The PDK used here is IHP SG13G2 with a modified .lib file: the timing, capacitance and power values were changed, while the .lef, .gds and wire RC files are unchanged. All results below are for the modified .lib, and differ from what the original PDK gives.

==> src/rtl/stump_io_pkg.sv <==
// Shared definitions for the Stump memory-mapped I/O block: register offsets,
// flag bit positions, reset values and the STATUS word layout.
package stump_io_pkg;

    localparam int unsigned DATA_W = 16;
    localparam int unsigned BYTE_W = 8;
    localparam int unsigned CNT_W  = 5;
    localparam int unsigned CTRL_W = 2;

    localparam logic [3:0] OFF_TXDATA  = 4'd0;
    localparam logic [3:0] OFF_STATUS  = 4'd1;
    localparam logic [3:0] OFF_RXDATA  = 4'd2;
    localparam logic [3:0] OFF_TIMER   = 4'd3;
    localparam logic [3:0] OFF_COMPARE = 4'd4;
    localparam logic [3:0] OFF_CTRL    = 4'd5;

    localparam int unsigned ST_RX_OVR    = 3;
    localparam int unsigned ST_TMR_MATCH = 4;
    localparam int unsigned ST_TX_OVF    = 5;

    localparam int unsigned CTRL_TMR_IE = 0;
    localparam int unsigned CTRL_RX_IE  = 1;

    localparam logic [DATA_W-1:0] COMPARE_RST = 16'hFFFF;

    typedef struct packed {
        logic [2:0]       rsvd_hi;
        logic [CNT_W-1:0] tx_count;
        logic [1:0]       rsvd_lo;
        logic             tx_ovf;
        logic             tmr_match;
        logic             rx_ovr;
        logic             rx_full;
        logic             tx_empty;
        logic             tx_full;
    } status_t;

endpackage

==> src/rtl/stump_io_fifo.sv <==
// Transmit FIFO: pointers carry one extra wrap bit so full and empty are
// distinguished without a separate counter.
module stump_io_fifo #(
    parameter int unsigned DEPTH = 8,
    parameter int unsigned WIDTH = 8,
    localparam int unsigned AW = $clog2(DEPTH),
    localparam int unsigned CW = AW + 1
) (
    input  logic             clk,
    input  logic             rst,
    input  logic             push,
    input  logic             pop,
    input  logic [WIDTH-1:0] din,
    output logic [WIDTH-1:0] dout,
    output logic             full,
    output logic             empty,
    output logic [CW-1:0]    count
);

    logic [WIDTH-1:0] mem [DEPTH];
    logic [CW-1:0]    wr_ptr;
    logic [CW-1:0]    rd_ptr;
    logic             push_ok;
    logic             pop_ok;

    // A push on a full FIFO is only taken when the head leaves in the same cycle.
    assign pop_ok  = pop && !empty;
    assign push_ok = push && (!full || pop_ok);

    assign empty = (wr_ptr == rd_ptr);
    assign full  = (wr_ptr[AW] != rd_ptr[AW]) && (wr_ptr[AW-1:0] == rd_ptr[AW-1:0]);
    assign count = wr_ptr - rd_ptr;
    assign dout  = empty ? '0 : mem[rd_ptr[AW-1:0]];

    always_ff @(posedge clk or negedge rst) begin
        if (!rst) begin
            wr_ptr <= '0;
            rd_ptr <= '0;
        end else begin
            if (push_ok) wr_ptr <= wr_ptr + CW'(1);
            if (pop_ok)  rd_ptr <= rd_ptr + CW'(1);
        end
    end

    always_ff @(posedge clk) begin
        if (push_ok) mem[wr_ptr[AW-1:0]] <= din;
    end

endmodule

==> src/rtl/stump_io.sv <==
// Stump memory-mapped I/O: address decode, TX FIFO port, RX byte register,
// free-running timer with compare, level interrupt and combinational read mux.
module stump_io
    import stump_io_pkg::*;
#(
    parameter logic [15:0] BASE_ADDR  = 16'hFF00,
    parameter int unsigned FIFO_DEPTH = 8
) (
    input  logic              clk,
    input  logic              rst,
    input  logic [DATA_W-1:0] address,
    input  logic [DATA_W-1:0] data_in,
    output logic [DATA_W-1:0] data_out,
    input  logic              mem_wen,
    input  logic              mem_ren,
    output logic              sel,
    output logic [BYTE_W-1:0] tx_data,
    output logic              tx_valid,
    input  logic              tx_ready,
    input  logic [BYTE_W-1:0] rx_data,
    input  logic              rx_strobe,
    output logic              irq
);

    localparam int unsigned CW = $clog2(FIFO_DEPTH) + 1;

    logic [3:0]        offset;
    logic              wr;
    logic              rd;
    logic              wr_tx;
    logic              wr_status;
    logic              wr_timer;
    logic              wr_compare;
    logic              wr_ctrl;
    logic              rd_rx;

    logic              tx_full;
    logic              tx_empty;
    logic              tx_pop;
    logic              tx_drop;
    logic [CW-1:0]     tx_count;

    logic [BYTE_W-1:0] rx_byte;
    logic              rx_full;
    logic              rx_ovr;
    logic              tmr_match;
    logic              tx_ovf;
    logic [DATA_W-1:0] timer;
    logic [DATA_W-1:0] compare;
    logic [CTRL_W-1:0] ctrl;

    status_t           status;
    logic [DATA_W-1:0] rdata;

    // Decode; a simultaneous read and write counts as a write only.
    assign offset     = address[3:0];
    assign sel        = (address[15:4] == BASE_ADDR[15:4]);
    assign wr         = sel && mem_wen;
    assign rd         = sel && mem_ren && !mem_wen;
    assign wr_tx      = wr && (offset == OFF_TXDATA);
    assign wr_status  = wr && (offset == OFF_STATUS);
    assign wr_timer   = wr && (offset == OFF_TIMER);
    assign wr_compare = wr && (offset == OFF_COMPARE);
    assign wr_ctrl    = wr && (offset == OFF_CTRL);
    assign rd_rx      = rd && (offset == OFF_RXDATA);

    assign tx_valid = !tx_empty;
    assign tx_pop   = tx_valid && tx_ready;
    assign tx_drop  = wr_tx && tx_full && !tx_pop;

    stump_io_fifo #(
        .DEPTH (FIFO_DEPTH),
        .WIDTH (BYTE_W)
    ) u_fifo (
        .clk   (clk),
        .rst   (rst),
        .push  (wr_tx),
        .pop   (tx_pop),
        .din   (data_in[BYTE_W-1:0]),
        .dout  (tx_data),
        .full  (tx_full),
        .empty (tx_empty),
        .count (tx_count)
    );

    // Flags: write-1-to-clear, with a coincident set taking priority.
    always_ff @(posedge clk or negedge rst) begin
        if (!rst) begin
            rx_byte   <= '0;
            rx_full   <= 1'b0;
            rx_ovr    <= 1'b0;
            tmr_match <= 1'b0;
            tx_ovf    <= 1'b0;
            timer     <= '0;
            compare   <= COMPARE_RST;
            ctrl      <= '0;
        end else begin
            if (rx_strobe) rx_byte <= rx_data;
            rx_full   <= rx_strobe || (rx_full && !rd_rx);
            rx_ovr    <= (rx_ovr && !(wr_status && data_in[ST_RX_OVR]))
                         || (rx_strobe && rx_full && !rd_rx);
            tmr_match <= (tmr_match && !(wr_status && data_in[ST_TMR_MATCH]))
                         || (timer == compare);
            tx_ovf    <= (tx_ovf && !(wr_status && data_in[ST_TX_OVF])) || tx_drop;
            timer     <= wr_timer ? data_in : timer + DATA_W'(1);
            if (wr_compare) compare <= data_in;
            if (wr_ctrl)    ctrl    <= data_in[CTRL_W-1:0];
        end
    end

    assign irq = (tmr_match && ctrl[CTRL_TMR_IE]) || (rx_full && ctrl[CTRL_RX_IE]);

    always_comb begin
        status           = '0;
        status.tx_count  = CNT_W'(tx_count);
        status.tx_ovf    = tx_ovf;
        status.tmr_match = tmr_match;
        status.rx_ovr    = rx_ovr;
        status.rx_full   = rx_full;
        status.tx_empty  = tx_empty;
        status.tx_full   = tx_full;
    end

    always_comb begin
        rdata = '0;
        case (offset)
            OFF_STATUS:  rdata = status;
            OFF_RXDATA:  rdata = {8'h00, rx_byte};
            OFF_TIMER:   rdata = timer;
            OFF_COMPARE: rdata = compare;
            OFF_CTRL:    rdata = {{(DATA_W-CTRL_W){1'b0}}, ctrl};
            default:     rdata = '0;
        endcase
    end

    assign data_out = sel ? rdata : '0;

endmodule

==> config.mk <==
export PLATFORM = ihp-sg13g2
export DESIGN_NAME = stump_io
export DESIGN_NICKNAME = d
export VERILOG_FILES = /design/src/rtl/stump_io_pkg.sv /design/src/rtl/stump_io_fifo.sv /design/src/rtl/stump_io.sv
export SDC_FILE = /design/constraint.sdc
export NUM_CORES = 1
export LEC_CHECK = 0
export ABC_AREA = 1
export ABC_CLOCK_PERIOD_IN_PS = 3800
export BUFFER_PORTS_ARGS = -buffer_cell sg13g2_buf_4
export CORE_ASPECT_RATIO = 1.5
export CORE_MARGIN = 22
export CORE_UTILIZATION = 39
export CTS_CLUSTER_SIZE = 5
export DETAILED_ROUTE_END_ITERATION = 8
export GPL_TIMING_DRIVEN = 1
export LIB_FILES = /design/modified/sg13g2_stdcell_typ_1p20V_25C.lib
export MAX_ROUTING_LAYER = Metal4
export PLACE_DENSITY = 0.6
export REMOVE_ABC_BUFFERS = 1
export SLEW_MARGIN = 20
export SYNTH_ARGS = -nofsm -noshare
export SYNTH_HDL_FRONTEND = slang
export SYNTH_SLANG_ARGS = --single-unit
==> constraint.sdc <==
create_clock -name clk -period 3.8 [get_ports clk]
set_input_delay 0.57 -clock clk [delete_from_list [all_inputs] [get_ports clk]]
set_output_delay 0.57 -clock clk [all_outputs]
set_load 0.02 [all_outputs]
==> ihp-sg13g2_excerpts/config.mk <==
# Some lines of ihp-sg13g2/config.mk
# The design's config.mk overrides what is set with ?=.
export DONT_USE_CELLS += \
sg13g2_lgcp_1 \
sg13g2_sighold \
sg13g2_slgcp_1 \
sg13g2_dfrbp_2
export CORE_MARGIN ?= 17.5
export PLACE_DENSITY ?= 0.65
export MIN_ROUTING_LAYER    ?= Metal2
export MAX_ROUTING_LAYER    ?= Metal5
==> ihp-sg13g2_excerpts/tech.lef <==
# Some lines of ihp-sg13g2/lef/sg13g2_tech.lef
LAYER Metal1
  TYPE ROUTING ;
  DIRECTION HORIZONTAL ;
  PITCH 0.42 ;
  WIDTH 0.16 ;
END Metal1
LAYER Metal2
  TYPE ROUTING ;
  DIRECTION VERTICAL ;
  PITCH 0.48 ;
  WIDTH 0.20 ;
END Metal2
LAYER Metal3
  TYPE ROUTING ;
  DIRECTION HORIZONTAL ;
  PITCH 0.42 ;
  WIDTH 0.20 ;
END Metal3
LAYER Metal4
  TYPE ROUTING ;
  DIRECTION VERTICAL ;
  PITCH 0.48 ;
  WIDTH 0.20 ;
END Metal4
LAYER Metal5
  TYPE ROUTING ;
  DIRECTION HORIZONTAL ;
  PITCH 0.42 ;
  WIDTH 0.20 ;
END Metal5
# Some lines of ihp-sg13g2/lef/sg13g2_stdcell.lef
SITE CoreSite
  CLASS CORE ;
  SIZE 0.48 BY 3.78 ;
END CoreSite
==> ihp-sg13g2_excerpts/setRC.tcl <==
# Some lines of ihp-sg13g2/setRC.tcl
# kohm/um and pF/um, for estimates until the routed wires are extracted.
set_layer_rc -layer Metal2 -resistance 2.53519E-03 -capacitance 1.69121E-04
set_layer_rc -layer Metal3 -resistance 1.54329E-03 -capacitance 1.82832E-04
set_layer_rc -layer Metal4 -resistance 6.31424E-04 -capacitance 1.66454E-04
set_layer_rc -layer Metal5 -resistance 6.84051E-04 -capacitance 8.57431E-05
set_wire_rc -signal -resistance 2.07259E-03 -capacitance 1.73072E-04
set_wire_rc -clock -resistance 2.48603E-03 -capacitance 1.44812E-04
==> ihp-sg13g2_excerpts/modified/cells.lib <==
/* Modified .lib (not the original IHP SG13G2 values) */
/* An excerpt, not the whole library; the values are the modified ones that the flow read. It holds,
   for a selection of cell families, the type with the most instances after synthesis of run 1. Some
   cells of the worst setup path after synthesis of run 1 are included. Delay tables are given for
   some arcs of that path, cut to the rows and columns near its slews and loads. Of an arc's
   conditions, only those that set its delay on the path are kept. The other tables are samples, cut
   to their first index points. Other cells, attributes and tables are omitted. */
/* /design/modified/sg13g2_stdcell_typ_1p20V_25C.lib (modified) */
library (sg13g2_stdcell_typ_1p20V_25C) {
  delay_model : table_lookup;
  capacitive_load_unit (1,pf);
  leakage_power_unit : "1pW";
  time_unit : "1ns";
  voltage_unit : "1V";
  input_threshold_pct_fall : 50;
  input_threshold_pct_rise : 50;
  nom_voltage : 1.2;
  output_threshold_pct_fall : 50;
  output_threshold_pct_rise : 50;
  slew_lower_threshold_pct_fall : 20;
  slew_lower_threshold_pct_rise : 20;
  slew_upper_threshold_pct_fall : 80;
  slew_upper_threshold_pct_rise : 80;
  power_lut_template (POWER_7x7ds1) {
    variable_1 : input_transition_time;
    variable_2 : total_output_net_capacitance;
  }
  lu_table_template (TIMING_DELAY_7x7ds1) {
    variable_1 : input_net_transition;
    variable_2 : total_output_net_capacitance;
  }
  power_lut_template (passive_POWER_7x1ds1) {
    variable_1 : input_transition_time;
  }
  cell (sg13g2_a21oi_1) {
    area : 9.072;
    cell_leakage_power : 99.595;
    pin (Y) {
      direction : "output";
      function : "!((A1*A2)+B1)";
      timing () {
        related_pin : "A1";
        timing_sense : negative_unate;
        timing_type : combinational;
        cell_rise (TIMING_DELAY_7x7ds1) {
          index_1 ("0.0186, 0.0966");
          index_2 ("0.001, 0.0234");
          values ( \
            "0.0670816, 0.255545", \
            "0.103886, 0.301962" \
          );
        }
      }
    }
    pin (A1) {
      direction : "input";
      capacitance : 0.00352629;
    }
    pin (A2) {
      direction : "input";
      capacitance : 0.0035679;
    }
    pin (B1) {
      direction : "input";
      capacitance : 0.0033676;
    }
  }
  cell (sg13g2_and3_1) {
    area : 12.7008;
    cell_leakage_power : 142.262;
    pin (X) {
      direction : "output";
      function : "(A*B*C)";
      timing () {
        related_pin : "A";
        timing_sense : positive_unate;
        timing_type : combinational;
        cell_rise (TIMING_DELAY_7x7ds1) {
          index_1 ("0.0186, 0.0966, 0.174");
          index_2 ("0.001, 0.0234, 0.039");
          values ( \
            "0.0791124, 0.145647, 0.184334", \
            "0.107096, 0.17408, 0.213021", \
            "0.127467, 0.195802, 0.234762" \
          );
        }
      }
    }
    pin (A) {
      direction : "input";
      capacitance : 0.00253572;
    }
    pin (B) {
      direction : "input";
      capacitance : 0.00251441;
    }
    pin (C) {
      direction : "input";
      capacitance : 0.00252248;
    }
  }
  cell (sg13g2_buf_1) {
    area : 7.2576;
    cell_leakage_power : 89.3568;
    pin (X) {
      direction : "output";
      function : "A";
    }
    pin (A) {
      direction : "input";
      capacitance : 0.00244446;
    }
  }
  cell (sg13g2_buf_4) {
    area : 14.5152;
    pin (X) {
      direction : "output";
      function : "A";
      timing () {
        related_pin : "A";
        timing_sense : positive_unate;
        timing_type : combinational;
        cell_fall (TIMING_DELAY_7x7ds1) {
          index_1 ("0.0186, 0.0966, 0.174, 0.3294");
          index_2 ("0.001, 0.0936");
          values ( \
            "0.069938, 0.141844", \
            "0.111827, 0.184862", \
            "0.139468, 0.21484", \
            "0.178801, 0.259598" \
          );
        }
      }
    }
    pin (A) {
      direction : "input";
      capacitance : 0.00399832;
    }
  }
  cell (sg13g2_dfrbpq_1) {
    area : 48.9888;
    cell_leakage_power : 382.887;
    pin (Q) {
      direction : "output";
      function : "IQ";
      timing () {
        related_pin : "CLK";
        timing_sense : non_unate;
        timing_type : rising_edge;
        cell_rise (TIMING_DELAY_7x7ds1) {
          index_1 ("0.0186, 0.0966");
          index_2 ("0.001, 0.0234, 0.039");
          values ( \
            "0.151623, 0.214909, 0.256926", \
            "0.188067, 0.251911, 0.29404" \
          );
        }
      }
    }
    pin (CLK) {
      direction : "input";
      capacitance : 0.00340671;
      internal_power () {
        rise_power (passive_POWER_7x1ds1) {
          index_1 ("0.0186, 0.0966");
          values ( \
            "0.0104945, 0.0101275" \
          );
        }
      }
    }
    pin (D) {
      direction : "input";
      capacitance : 0.00174613;
    }
    pin (RESET_B) {
      direction : "input";
      capacitance : 0.00625659;
    }
    ff (IQ,IQN) {
      clear : "RESET_B'";
      clocked_on : "CLK";
      next_state : "D";
    }
  }
  cell (sg13g2_inv_1) {
    area : 5.4432;
    cell_leakage_power : 31.5016;
    pin (Y) {
      direction : "output";
      function : "!(A)";
    }
    pin (A) {
      direction : "input";
      capacitance : 0.00272408;
    }
  }
  cell (sg13g2_inv_2) {
    area : 7.2576;
    pin (Y) {
      direction : "output";
      function : "!(A)";
      timing () {
        related_pin : "A";
        timing_sense : negative_unate;
        timing_type : combinational;
        cell_fall (TIMING_DELAY_7x7ds1) {
          index_1 ("0.0186, 0.0966, 0.174");
          index_2 ("0.001, 0.0468");
          values ( \
            "0.0259542, 0.1075", \
            "0.0513272, 0.175874", \
            "0.0644433, 0.226785" \
          );
        }
      }
    }
    pin (A) {
      direction : "input";
      capacitance : 0.00539114;
    }
  }
  cell (sg13g2_mux2_1) {
    area : 18.144;
    cell_leakage_power : 236.485;
    pin (X) {
      direction : "output";
      function : "(!S*A0)+(S*A1)";
      timing () {
        related_pin : "A0";
        timing_sense : positive_unate;
        timing_type : combinational;
        cell_rise (TIMING_DELAY_7x7ds1) {
          index_1 ("0.0186, 0.0966");
          index_2 ("0.001, 0.0234");
          values ( \
            "0.0894269, 0.169364", \
            "0.129626, 0.209939" \
          );
        }
      }
    }
    pin (A0) {
      direction : "input";
      capacitance : 0.00264152;
    }
    pin (A1) {
      direction : "input";
      capacitance : 0.00274038;
    }
    pin (S) {
      direction : "input";
      capacitance : 0.00479779;
    }
  }
  cell (sg13g2_nand2_1) {
    area : 7.2576;
    cell_leakage_power : 64.184;
    pin (Y) {
      direction : "output";
      function : "!(A*B)";
      internal_power () {
        related_pin : "B";
        rise_power (POWER_7x7ds1) {
          index_1 ("0.0186, 0.0966");
          index_2 ("0.001, 0.0234, 0.039");
          values ( \
            "0.00299231, 0.00321864, 0.00318078", \
            "0.0027583, 0.00300982, 0.00301779" \
          );
        }
      }
    }
    pin (A) {
      direction : "input";
      capacitance : 0.00337654;
    }
    pin (B) {
      direction : "input";
      capacitance : 0.0034844;
    }
  }
  cell (sg13g2_nand2_2) {
    area : 10.8864;
    pin (Y) {
      direction : "output";
      function : "!(A*B)";
      timing () {
        related_pin : "A";
        timing_sense : negative_unate;
        timing_type : combinational;
        cell_rise (TIMING_DELAY_7x7ds1) {
          index_1 ("0.0186, 0.0966");
          index_2 ("0.001, 0.0468");
          values ( \
            "0.0302583, 0.128306", \
            "0.0576784, 0.191441" \
          );
        }
      }
    }
    pin (A) {
      direction : "input";
      capacitance : 0.0065422;
    }
    pin (B) {
      direction : "input";
      capacitance : 0.00668436;
    }
  }
  cell (sg13g2_nand4_1) {
    area : 10.8864;
    pin (Y) {
      direction : "output";
      function : "!(A*B*C*D)";
      timing () {
        related_pin : "A";
        timing_sense : negative_unate;
        timing_type : combinational;
        cell_fall (TIMING_DELAY_7x7ds1) {
          index_1 ("0.0966, 0.174");
          index_2 ("0.001, 0.0234, 0.039");
          values ( \
            "0.12326, 0.398861, 0.580848", \
            "0.15052, 0.448063, 0.631195" \
          );
        }
      }
    }
    pin (A) {
      direction : "input";
      capacitance : 0.00335911;
    }
    pin (B) {
      direction : "input";
      capacitance : 0.0035221;
    }
    pin (C) {
      direction : "input";
      capacitance : 0.00354401;
    }
    pin (D) {
      direction : "input";
      capacitance : 0.00350923;
    }
  }
  cell (sg13g2_nor2_1) {
    area : 7.2576;
    cell_leakage_power : 42.291;
    pin (Y) {
      direction : "output";
      function : "!(A+B)";
    }
    pin (A) {
      direction : "input";
      capacitance : 0.00285824;
    }
    pin (B) {
      direction : "input";
      capacitance : 0.00274392;
    }
  }
  cell (sg13g2_nor2_2) {
    area : 10.8864;
    pin (Y) {
      direction : "output";
      function : "!(A+B)";
      timing () {
        related_pin : "B";
        timing_sense : negative_unate;
        timing_type : combinational;
        cell_rise (TIMING_DELAY_7x7ds1) {
          index_1 ("0.0186, 0.0966, 0.174");
          index_2 ("0.001, 0.0234, 0.039");
          values ( \
            "0.039758, 0.127126, 0.185568", \
            "0.0660287, 0.17055, 0.230304", \
            "0.0795469, 0.206865, 0.271904" \
          );
        }
      }
    }
    pin (A) {
      direction : "input";
      capacitance : 0.00545512;
    }
    pin (B) {
      direction : "input";
      capacitance : 0.00526806;
    }
  }
  cell (sg13g2_nor3_2) {
    area : 16.3296;
    pin (Y) {
      direction : "output";
      function : "!(A+B+C)";
      timing () {
        related_pin : "C";
        timing_sense : negative_unate;
        timing_type : combinational;
        cell_rise (TIMING_DELAY_7x7ds1) {
          index_1 ("0.174, 0.3294");
          index_2 ("0.001, 0.0468, 0.078");
          values ( \
            "0.107253, 0.401213, 0.577716", \
            "0.132337, 0.477194, 0.659053" \
          );
        }
      }
    }
    pin (A) {
      direction : "input";
      capacitance : 0.00541411;
    }
    pin (B) {
      direction : "input";
      capacitance : 0.00540669;
    }
    pin (C) {
      direction : "input";
      capacitance : 0.00523754;
    }
  }
  cell (sg13g2_o21ai_1) {
    area : 9.072;
    cell_leakage_power : 127.906;
    pin (Y) {
      direction : "output";
      function : "!((A1+A2)*B1)";
      timing () {
        related_pin : "B1";
        timing_sense : negative_unate;
        timing_type : combinational;
        when : "(!A1 * A2)";
        cell_fall (TIMING_DELAY_7x7ds1) {
          index_1 ("0.0186, 0.0966");
          index_2 ("0.001, 0.0234, 0.039");
          values ( \
            "0.0332804, 0.136709, 0.206757", \
            "0.0559374, 0.179746, 0.250848" \
          );
        }
      }
      internal_power () {
        related_pin : "B1";
        rise_power (POWER_7x7ds1) {
          index_1 ("0.0186, 0.0966, 0.174");
          index_2 ("0.001, 0.0234");
          values ( \
            "0.0021922, 0.00285698", \
            "0.00199367, 0.00255146", \
            "0.00218561, 0.00236421" \
          );
        }
      }
    }
    pin (A1) {
      direction : "input";
      capacitance : 0.0030344;
    }
    pin (A2) {
      direction : "input";
      capacitance : 0.00300654;
    }
    pin (B1) {
      direction : "input";
      capacitance : 0.00288867;
    }
  }
  cell (sg13g2_tiehi) {
    area : 7.2576;
    cell_leakage_power : 51.0982;
    pin (L_HI) {
      direction : "output";
      function : "1";
    }
  }
  cell (sg13g2_xnor2_1) {
    area : 14.5152;
    cell_leakage_power : 118.808;
    pin (Y) {
      direction : "output";
      function : "!(A^B)";
      timing () {
        related_pin : "A";
        timing_sense : non_unate;
        timing_type : combinational;
        cell_rise (TIMING_DELAY_7x7ds1) {
          index_1 ("0.0186, 0.0966, 0.174");
          index_2 ("0.001, 0.0234, 0.039");
          values ( \
            "0.0543961, 0.186415, 0.276347", \
            "0.0819378, 0.218583, 0.308879", \
            "0.0990472, 0.246367, 0.337443" \
          );
        }
      }
    }
    pin (A) {
      direction : "input";
      capacitance : 0.00652128;
    }
    pin (B) {
      direction : "input";
      capacitance : 0.00590244;
    }
  }
}
Results with the modified .lib:
# Yosys cells after proc, flatten, opt, wreduce, memory -nomap -nowiden
# Memory sizes are Yosys's and may differ from the RTL's.
# Cells that the tools add are included.
# totals
reg_bits	54
ram_bits	64
in_bits	46
out_inout_bits	27
wordCells	72
n_memories	1
# mem_list
memory	depth	width	read_ports	rd_ports_with_merged_regs	wr	line	source
u_fifo.mem	8	8	1	0	1	stump_io_fifo.sv:20	logic [WIDTH-1:0] mem [DEPTH];
# op_classes
n_addsub	4
eq_ne	10
mux	6
n_reduce_logical	41
# ops
cell	n
16-bit case mux with 5 select lines	1
16-bit two-way mux	2
1-bit logical AND	26
16-bit by 1-bit adder with 16-bit output (second input constant)	1
16-bit == test	1
12-bit == test (second input constant)	1
4-bit by 1-bit adder with 4-bit output (second input constant)	2
4-bit by 2-bit == test with 1-bit output (second input constant)	2
4-bit by 3-bit == test with 1-bit output (second input constant)	2
1-bit logical NOT	8
8-bit two-way mux	1
1-bit logical OR	6
4-bit by 1-bit == test with 1-bit output (second input constant)	1
4-bit == test	1
4-bit logical NOT	1
4-bit subtractor	1
3-bit == test	1
1-bit two-way mux	2
1-bit inequality test	1

# Depth between registers and ports, before layout
# Gate-level depths: netlist of run 1.
# logic_depth
depth_word	8
depth_mapped	14

# Modules after synthesis
# From an unflattened synthesis of run 1, not the netlist that was laid out.
# hier_totals
cells_unflattened	737
hier_area_um2	11304.7
# by_module_without_submodules
mod	instances	cells_per_inst	area_each_um2	seq_area_each_um2
stump_io_fifo	1	423	6593.3	3527.2
stump_io	1	314	4711.4	2253.5

# Least setup slack after synthesis of run 1
# No wires, ideal clock.
# synth_timing
path_type	input to register
start	in address[10]
end	mem u_fifo.mem[7][6]
arrival_ps	2150
path_slack_ps	1524
stages	11
cell_sequence	inv_2 > nor4_2 > nand3_1 > buf_4 > nor2_2 > nand4_1 > nor3_2 > nand2_2 > buf_4 > nand2_2 > o21ai_1
# synth_between
elab_chain_cells	6
# synth_rtl
element	line	source
from (decl)	stump_io.sv:11	input logic [DATA_W-1:0] address,
12-bit == test	stump_io.sv:57	assign sel = (address[15:4] == BASE_ADDR[15:4]);
1-bit logical AND	stump_io.sv:58	assign wr = sel && mem_wen;
1-bit logical AND	stump_io.sv:60	assign wr_tx = wr && (offset == OFF_TXDATA);
1-bit logical AND	stump_io_fifo.sv:28	assign push_ok = push && (!full || pop_ok);
1-bit two-way mux	stump_io_fifo.sv:46	if (push_ok) mem[wr_ptr[AW-1:0]] <= din;
1-bit two-way mux (not written as such)	stump_io_fifo.sv:46	
to (decl)	stump_io_fifo.sv:20	
# Every way passes these cells.

# Worst setup path after layout of run 1
# layout_timing
start	in address[1]
end	out data_out[7]
# layout_between
elab_chain_cells	3
# layout_rtl
element	line	source
4-bit by 3-bit == test with 1-bit output, or another cell as far along	stump_io.sv:126	case (offset)
16-bit case mux with 5 select lines *	stump_io.sv:126	
16-bit two-way mux *	stump_io.sv:136	assign data_out = sel ? rdata : '0;
to (decl)	stump_io.sv:13	output logic [DATA_W-1:0] data_out,
# Mark *: on every way between the ends. The rest lies on a longest branch, timed or not.

# Cells and area after synthesis of run 1, for the excerpt's cell types
# synth_cells_by_type
lib_cell	n	total_area_um2
nand2_1	133	965.3
o21ai_1	125	1134.0
dfrbpq_1	118	5780.7
inv_1	72	391.9
a21oi_1	29	263.1
nor2_1	26	188.7
buf_1	24	174.2
xnor2_1	23	333.8
and3_1	16	203.2
nand4_1	13	141.5
buf_4	9	130.6
mux2_1	8	145.2
nand2_2	3	32.7
nor3_2	2	32.7
inv_2	2	14.5
nor2_2	1	10.9
tiehi	1	7.3
other types (16)	100	1131.5
total	705	11081.7

# Slew, load and delay along the worst setup path after synthesis of run 1
# No wires, ideal clock.
# synth_launch
path_type	input to register
input_arrival_ns	0.5700
# synth_path_arcs
lib_cell	arc	edge_in_out	in_slew_ns	fanout	output_load_pF	cell_delay_ns	out_arrival_ns
inv_2	A to Y	rise to fall	0.0000	2	0.0083	0.0313	0.6013
nor4_2	A to Y	fall to rise	0.0235	3	0.0096	0.2107	0.8120
nand3_1	B to Y	rise to fall	0.1836	1	0.0038	0.1748	0.9867
buf_4	A to X	fall to fall	0.1149	8	0.0262	0.1384	1.1251
nor2_2	B to Y	fall to rise	0.0423	4	0.0137	0.1001	1.2252
nand4_1	A to Y	rise to fall	0.0985	2	0.0078	0.2072	1.4324
nor3_2	C to Y	fall to rise	0.1922	3	0.0192	0.2296	1.6619
nand2_2	A to Y	rise to fall	0.2232	8	0.0271	0.2305	1.8924
buf_4	A to X	fall to fall	0.1821	10	0.0350	0.1693	2.0618
nand2_2	A to Y	fall to rise	0.0523	1	0.0030	0.0470	2.1087
o21ai_1	B1 to Y	rise to fall	0.0346	1	0.0018	0.0416	2.1503
# synth_capture
arrival_ns	2.1503
required_time_ns	3.6740
path_slack_ns	1.5237

Results with the modified .lib:
==> impl_metrics.toml, run 1 <==
[detailed_routing]
drc = 0
via_per_inst = 6.01
routed_wl_um = 24500
wl_metal3_um = 9990
dr.pass1.iters = 5
post_drt_wl_per_cell_um = 26.6
drt_iter0_drc = 312
vias = 5543
ant_nets = 0
wl_metal4_um = 769
metal2_length_um = 13800

[die]
die-area_um2 = 45500
die_w_um = 182
start_util = 0.395
boundaryPins = 73
tap_cells = 0
core_um2 = 28000
die_height_um = 250
rows = 54

[worst_setup_path]
r2r_start = "u_fifo.wr_ptr[2]"
arrival_ns = 2.28
crit_type = "input port to output port"
r2r_end = "u_fifo.mem[2][4]"
crit_fanout = 7
cp-end-kind = "output port"
r2r_slack_ns = 1.31
required_ns = 3.23
start_kind = "input port"
ff2ff_path_depth = 12

[clock_network]
post_cts_resize_count = 0
cts_root_buffer = "buf_8"
clkTransAtPathRegs_ns = 0.03
numCtsBuffers = 49
postCtsSetupRepairBufs = 0
cts.sinks = 118
clockBufferDepth = 3
cts_max_level = 5
postCtsHoldBufs = 0
cts_tree = "done"
insertion_delay_ns = 0.43

[hold_path]
hp-start = "u_fifo.wr_ptr[3]"
holdPathStages = 1
hold_path.class = "flip-flop to flip-flop"
min_to = "u_fifo.wr_ptr[3]"

[global_routing]
track_usage = 0.104
overflow = 0
antenna_found_initial = 0
grt_max_degree = 17
grt_pass1_vias = 5732
grt_pass1_wl_um = 38100

[pwr]
clkPwrFrac = 0.476
p_leak_nw = 817
power_frac_seq = 0.381
combPwrFrac = 0.143
p_int_mw = 3.44
p_sw_frac = 0.212
power_switching_uw = 926
ir_worst_vdd_mv = 4.78
p_per_area_nw_per_um2 = 305

[yosys]
yosysMostFrequentCell = "nand2_1"
ys_types = 33
yosysSeqAreaShare = 0.522
syn_area_um2 = 11100
avgSynthCellArea_um2 = 15.7
yosysTopAreaCellShare = 0.522
yosysWarnings = 1
synth_commonest_cells = "nand2_1 (133), o21ai_1 (125), dfrbpq_1 (118)"
yosys-top-cells-area = "dfrbpq_1 (52%), o21ai_1 (10%), nand2_1 (8.7%)"
synth_top_area_cell = "dfrbpq_1"
ys_ff_latch = 118
synth_top_flop_cell = "dfrbpq_1"
netlist_instances = 705

[timing]
tightestPinTransition_ns = 0.508
rsz0062_at_grt = "false"
fin_crit_ns = 2.85
setup_viol = 0
drv_fanout = 1
fmax_mhz = 351
clock_skew_ns = 0.00838
final.setup.tns_ns = 0
hold_ws_ns = 0.306
relSlewSlack = 0.797
slew_violations = 0
period_share = 0.750
finalHoldViolCount = 0

[finish]
area_delta_synth_final_pct = 29.0
fin_nets = 961
layout-drive-gt1-share = 0.156
antennaDiodeCount = 0
utilization = 0.510

[placement]
dp.final_hpwl_um = 19400
routabilityCongestion = 0.716
io_buffers = 72

[status]
outcome = "finished with violations"
violations = "max-fanout violations"

[flow_run]
drv_cap = 0
==> per-stage QoR <==
stage	std cells	power [mW]	area, µm²	worst slack [ns]
after CTS	923	4.38	14300	0.981
after global routing	923	4.52	14300	0.810
after floorplan	726	2.03	11100	0.867
after detailed placement	864	2.31	12700	0.665
final	923	4.37	14300	0.950
after global placement	864	2.30	12700	0.786
==> area by class of cell <==
| cell class | instances | area [µm²] |
|---|---|---|
| Multi-Input combinational cell | 469 | 4460 |
| Sequential cell | 118 | 5780 |
| Timing Repair Buffer | 138 | 1530 |
| Inverter | 75 | 417 |
| Tie cell | 64 | 464 |
| Fill cell | 1623 | 13700 |
| Clock buffer | 59 | 1650 |
==> cell families after synthesis <==
family                    after synthesis  share of synthesized area
and+or+nand+nor                       246                      0.190
AOI/OAI and AO/OA                     186                      0.161
DFF                                   118                      0.522
buffers and inverters                 117                     0.0752
xor gates and xnor gates               29                     0.0380
muxes                                   8                     0.0131
other                                   1                   0.000655
==> layer usage <==
metal | part of all wire | up-vias | GRT usage
Metal5 | 0 | - | -
Metal4 | 0.031 | 0 | 0.000501
Metal3 | 0.41 | 128 | 0.106
Metal2 | 0.56 | 2585 | 0.203
Metal1 | - | 2830 | -
==> layout by cell type (no fill, tap or decap), drive strengths merged, types with 9 or more instances in the layout <==
master,netlist,final
a22oi,17,17
nand4,13,13
o21ai,125,125
xnor2,23,23
nor2,27,27
nand3,21,21
tiehi,1,64
nand2,136,136
nor4,10,10
buf,42,197
a221oi,9,9
inv,75,75
dfrbpq,118,118
a21oi,29,29
and3,16,16
==> registers in the layout, summed over array words and instances, names as in the netlist <==
register / flops
u_fifo.wr_ptr: 4
ctrl: 2
tx_ovf: 1
rx_byte: 8
u_fifo.rd_ptr: 4
tmr_match: 1
rx_ovr: 1
timer: 16
compare: 16
u_fifo.mem: 64
rx_full: 1
==> power by group through the flow <==
stage / Combinational (mW) / Sequential [mW] / Clock, mW
after floorplan: 0.322 / 1.71 / 0
after detailed placement: 0.626 / 1.68 / 0
after CTS: 0.630 / 1.67 / 2.09
after global routing: 0.689 / 1.67 / 2.16
after global placement: 0.620 / 1.68 / 0
final: 0.625 / 1.67 / 2.08
==> worst max-delay path by stage <==
stage | from | end | cells past startpoint
final | address[1] | data_out[7] | 9
after global routing | u_fifo.rd_ptr[2] | tx_data[7] | 9
after CTS | address[1] | data_out[7] | 9
after detailed placement | address[13] | u_fifo.mem[3][7] | 11
after global placement | address[8] | u_fifo.mem[3][7] | 11
after floorplan | address[10] | compare[0] | 6
==> worst max-delay path, stage by stage <==
cell and delay [ns]:
buf_4 0.07, nor2_1 0.16, inv_1 0.11, nor3_1 0.37
buf_1 0.30, buf_1 0.21, a22oi_1 0.16, a21oi_1 0.16
buf_4 0.17
Note: power is estimated with default switching activity, not from simulation.
==> inputs of run 2 (changes only) <==
ABC_CLOCK_PERIOD_IN_PS = 2400   (was 3800)
PLACE_DENSITY = 0.62   (was 0.6)
clock period = 2.4 ns   (was 3.8 ns; I/O delays follow)
Results with the modified .lib:
==> run 2 against run 1 <==
Effect of this change:
- the run still ends with max-fanout violations unresolved
- via count is 2.6% lower
- clock power increased by 58%
- count of clock-buffer cells in the layout unchanged
- setup slack got worse by 0.85 ns
- sequential share of layout area decreased by 0.44 points
- worst hold slack got worse by 0.20 ns
- power rose by 59%
- routed wire length decreased by 1.1%
- non-clock buffer count increased by 12
- critical path depth is the same
- sequential power up 58%
- critical path type unchanged
- critical endpoint is now data_out[8]
- largest power group unchanged
==> impl_metrics.toml, run 2 (synthesis results as in run 1) <==
[global_routing]
grt_pass1_wl_um = 37400
grt_pass1_vias = 5460
grt_max_degree = 17
overflow = 0
track_usage = 0.103
antenna_found_initial = 0

[timing]
hold_ws_ns = 0.105
tightestPinTransition_ns = 0.477
relSlewSlack = 0.810
drv_fanout = 1
setup_ws_ns = 0.0985
fin_crit_ns = 2.30
slew_violations = 0
fmax_mhz = 434
clock_skew_ns = 0.00444
period_share = 0.959
finalHoldViolCount = 0
rsz0062_at_grt = "true"
setup_viol = 0

[clock_network]
clkTransAtPathRegs_ns = 0.03
cts_tree = "done"
cts_root_buffer = "buf_8"
cts_max_level = 5
cts.sinks = 118
numCtsBuffers = 49
insertion_delay_ns = 0.43
postCtsHoldBufs = 0
clockBufferDepth = 3

[pwr]
combPwrFrac = 0.146
p_leak_nw = 810
power_switching_mw = 1.48
clkPwrFrac = 0.473
power_frac_seq = 0.381
ir_worst_vdd_mv = 10.7
p_sw_frac = 0.213
p_int_mw = 5.46
p_per_area_nw_per_um2 = 480

[finish]
antennaDiodeCount = 0
layout-drive-gt1-share = 0.173
fin_nets = 973
final_cell_mix = "nand2_1 (133), o21ai_1 (125), dfrbpq_1 (118), buf_4 (84), inv_1 (71)"
largest_reg_flops = 64
final_common_cell = "nand2_1"
area_delta_synth_final_pct = 30.4
stdcell_count = 935

[status]
outcome = "finished with violations"
violations = "max-fanout violations"

[detailed_routing]
routed_wl_um = 24200
drt_iter0_drc = 285
dr.pass1.iters = 4
ant_nets = 0
post_drt_wl_per_cell_um = 25.9
vias = 5399
via_per_inst = 5.77
drc = 0

[die]
die_w_um = 182
tap_cells = 0
rows = 54
die-area_um2 = 45500
die_height_um = 250
core_um2 = 28000
boundaryPins = 73
start_util = 0.395

[worst_setup_path]
crit_path_top_delay_cell = "nor3_2"
start_kind = "input port"
crit_chain = "buf_4, nor2_1, inv_1, nor3_2, buf_1, buf_8, a22oi_1, a21oi_1, buf_4"
max_stage_delay_ns = 0.25
required_ns = 2.04
arrival_ns = 1.94
cp-end-kind = "output port"
crit_type = "input port to output port"
crit_fanout = 8
cpMostUsedCell = "buf_4"

[hold_path]
hold_path.class = "input port to flip-flop"

[placement]
io_buffers = 72
place_inst = 876
dp.final_hpwl_um = 18900
post-place-ws_ns = 0.00948
routabilityCongestion = 0.641

[flow_run]
drv_cap = 0
run 2: cell type report:
class,count,area (µm²)
clock buffer,59,1650
fill,1613,13600
inverter,75,419
multi-input combinational,469,4480
sequential,118,5780
tie,64,464
timing repair buffer,150,1660
run 2: power by group through the flow:
stage / Clock, mW / Sequential (mW) / Combinational (mW)
2_1_floorplan: 0 / 2.70 / 0.509
3_3_place_gp: 0 / 2.66 / 1.02
3_5_place_dp: 0 / 2.66 / 1.01
4_1_cts: 3.30 / 2.64 / 1.02
5_1_grt: 3.41 / 2.65 / 1.11
6_report: 3.28 / 2.64 / 1.02
run 2: timing repair:
item	in CTS	in global routing
hold endpoints to repair	0	0
setup buffers	0	0
gates resized for setup	1	6
pin swaps	0	1
setup endpoints to repair	5	14
run 2: worst paths after layout:
path / start / endpoint / slack, ns / depth (start not counted)
worst max-delay path: address[3] / data_out[8] / 0.1 / 9
worst min-delay path: data_in[0] / compare[0] / 0.11 / 2
max in group asynchronous: rst / u_fifo.rd_ptr[0] / 1.54 / 3
worst max register to register: u_fifo.wr_ptr[2] / u_fifo.mem[7][0] / 0.20 / 13
worst min register to register: rx_ovr / rx_ovr / 0.29 / 2
min in group asynchronous: rst / rx_byte[4] / 0.16 / 1
run 2: worst max-delay path, delay by kind of cell:
family / cells / cell delay, ns
simple gates: 2 / 0.42
compound gates: 2 / 0.36
buf+inv: 5 / 0.81
run 2: per-stage QoR:
step                instance area [µm²]  utilization  total power [mW]  TNS [ns]
floorplan                         11100            -              3.21    -10.60
global placement                  12800        0.456              3.68         0
detailed placement                12800        0.456              3.67         0
CTS                               14400        0.515              6.96         0
global route                      14500        0.516              7.17  -0.00198
finish                            14500        0.516              6.94         0
run 2: routing by layer:
metal,routed length (µm),GRT usage,vias up,part of all wire
Metal1,-,-,2861,-
Metal2,13900,0.207,2407,0.58
Metal3,9300,0.100,131,0.38
Metal4,998,0.00170,0,0.041
Metal5,0,-,-,0
==> inputs of run 3 (changes only) <==
ABC_CLOCK_PERIOD_IN_PS = 1880   (was 2400)
CAP_MARGIN = 0   (was unset)
RECOVER_POWER = 50   (was unset)
clock period = 1.88 ns   (was 2.4 ns; I/O delays follow)
Results with the modified .lib:
==> run 3 against run 2 <==
Effect of this change:
- the run ends with max-fanout violations, negative setup slack unresolved
- setup slack lost 0.20 ns
- largest cell class unchanged
- cell area grew 11%
- non-clock buffer count grew 94
- clock skew grew 0.017 ns
- critical path depth grew 1
- sequential power grew 28%
- count of clock-buffer cells in the layout is the same
- flip-flop and latch count is the same
- first-iteration DRC count grew 12%
- largest power group unchanged
- register-to-register slack lost 0.29 ns
- via count grew 8.1%
- critical endpoint is now tx_data[4]
- combinational power grew 58%
==> impl_metrics.toml, run 3 (synthesis results as in run 1) <==
[die]
die_w_um = 182
rows = 54
tap_cells = 0
boundaryPins = 73
start_util = 0.395
core_um2 = 28000
die_height_um = 250
die-area_um2 = 45500

[hold_path]
holdPathStages = 2
min_to = "compare[12]"
hp-start = "data_in[12]"
hold_path.class = "input port to flip-flop"

[clock_network]
cts_max_level = 5
cts_root_buffer = "buf_8"
clockBufferDepth = 3
cts_tree = "done"
numCtsBuffers = 49
clkTransAtPathRegs_ns = 0.03
insertion_delay_ns = 0.44
cts.sinks = 118

[global_routing]
grt_max_degree = 17
antenna_found_initial = 0
grt_pass1_vias = 5958
track_usage = 0.108
overflow = 0
grt_pass1_wl_um = 39800

[timing]
drv_fanout = 1
setup_ws_ns = -0.101
final.setup.tns_ns = -2.41
fmax_mhz = 505
fin_crit_ns = 1.98
period_share = 1.05
setup_viol = 42
slew_violations = 0
finalHoldViolCount = 0
tightestPinTransition_ns = 0.334
rsz0062_at_grt = "true"
hold_ws_ns = 0.0321
relSlewSlack = 0.867
clock_skew_ns = 0.0218

[detailed_routing]
dr.pass1.iters = 4
post_drt_wl_per_cell_um = 25.3
drc = 0
vias = 5839
via_per_inst = 5.67
routed_wl_um = 26000
ant_nets = 0
drt_iter0_drc = 320

[finish]
largest_reg_flops = 64
final_common_cell = "o21ai_1"
layout-drive-gt1-share = 0.250
utilization = 0.571
fin_nets = 1067
antennaDiodeCount = 0
final_cell_mix = "o21ai_1 (125), nand2_1 (114), dfrbpq_1 (113), buf_1 (108), buf_4 (84)"
area_delta_synth_final_pct = 44.4

[status]
violations = "max-fanout violations, negative setup slack"
outcome = "finished with violations"

[placement]
dp.final_hpwl_um = 19300
routabilityCongestion = 0.633
io_buffers = 72

[worst_setup_path]
r2r_end = "u_fifo.mem[3][7]"
required_ns = 1.60
crit_type = "flip-flop to output port"
start_kind = "flip-flop"
r2r_slack_ns = -0.09
r2r_start = "u_fifo.rd_ptr[2]"
ff2ff_path_depth = 15
arrival_ns = 1.70
cp-end-kind = "output port"
crit_fanout = 8

[pwr]
p_per_area_nw_per_um2 = 573
totalPowerFinal_mw = 9.18
p_leak_nw = 749
ir_worst_vdd_mv = 6.54

[flow_run]
drv_cap = 0
[run 3: cell types whose count changed in the layout (fill, tap and decap cells not counted), moves of 9 or more]
| cell | change |
|---|---|
| buf_1 | +45 |
| buf_8 | +23 |
| nand2_1 | -19 |
| nand2_2 | +19 |
| buf_2 | +13 |
| nor2_1 | -10 |
| nor2_2 | +10 |
| inv_1 | -9 |
| inv_2 | +9 |
[run 3: layout make-up]
class                      count  area (µm²)
fill                        1521       12000
timing repair buffer         244        3040
clock buffer                  59        1650
tie                           64         464
multi-input combinational    469        4630
sequential                   118        5790
inverter                      75         435
[run 3: metal layers]
metal / global-route usage / vias up / wire length, µm
Metal1: - / 3038 / -
Metal2: 0.213 / 2636 / 15000
Metal3: 0.109 / 165 / 10000
Metal4: 0.00150 / 0 / 955
Metal5: - / - / 0
[run 3: per-stage QoR]
stage / instance area, µm² / worst slack (ns) / std cells
2_1_floorplan: 11100 / -0.765 / 726
3_3_place_gp: 13300 / -0.411 / 924
3_5_place_dp: 13300 / -0.410 / 924
4_1_cts: 15600 / -0.0970 / 1028
5_1_grt: 16000 / -0.284 / 1029
6_report: 16000 / -0.101 / 1029
[run 3: where the power goes]
part	internal [mW]	switching, mW	total [mW]
combinational	0.804	0.809	1.61
clock	3.10	1.09	4.19
sequential	3.31	0.0583	3.37
total	7.22	1.96	9.18
[run 3: how the worst max path moves through the flow]
stage                      from  slack (ns)               end
2_1_floorplan       address[10]       -0.76        compare[0]
4_1_cts        u_fifo.wr_ptr[2]        -0.1        tx_data[4]
3_5_place_dp        address[10]       -0.41  u_fifo.mem[1][6]
3_3_place_gp        address[10]       -0.41  u_fifo.mem[1][6]
6_report       u_fifo.rd_ptr[2]       -0.10        tx_data[4]
5_1_grt        u_fifo.wr_ptr[2]       -0.28  u_fifo.mem[3][2]
[run 3: repair_timing]
action / in CTS / in global routing
pin swaps: 15 / 18
setup buffers: 45 / 10
gates resized for setup: 77 / 55
setup endpoints to repair: 52 / 115
hold buffers: 3 / 3
endpoints found under the hold margin: 3 / 3
[run 3: worst max-delay path, cell delays in order, from the launching register on]
cell,delay (ns)
dfrbpq_2,0.20
inv_2,0.06
nor2_2,0.06
nor2_2,0.08
nand3_1,0.14
buf_1,0.12
nor2_2,0.18
inv_2,0.11
buf_8,0.13
and3_1,0.10
buf_8,0.10
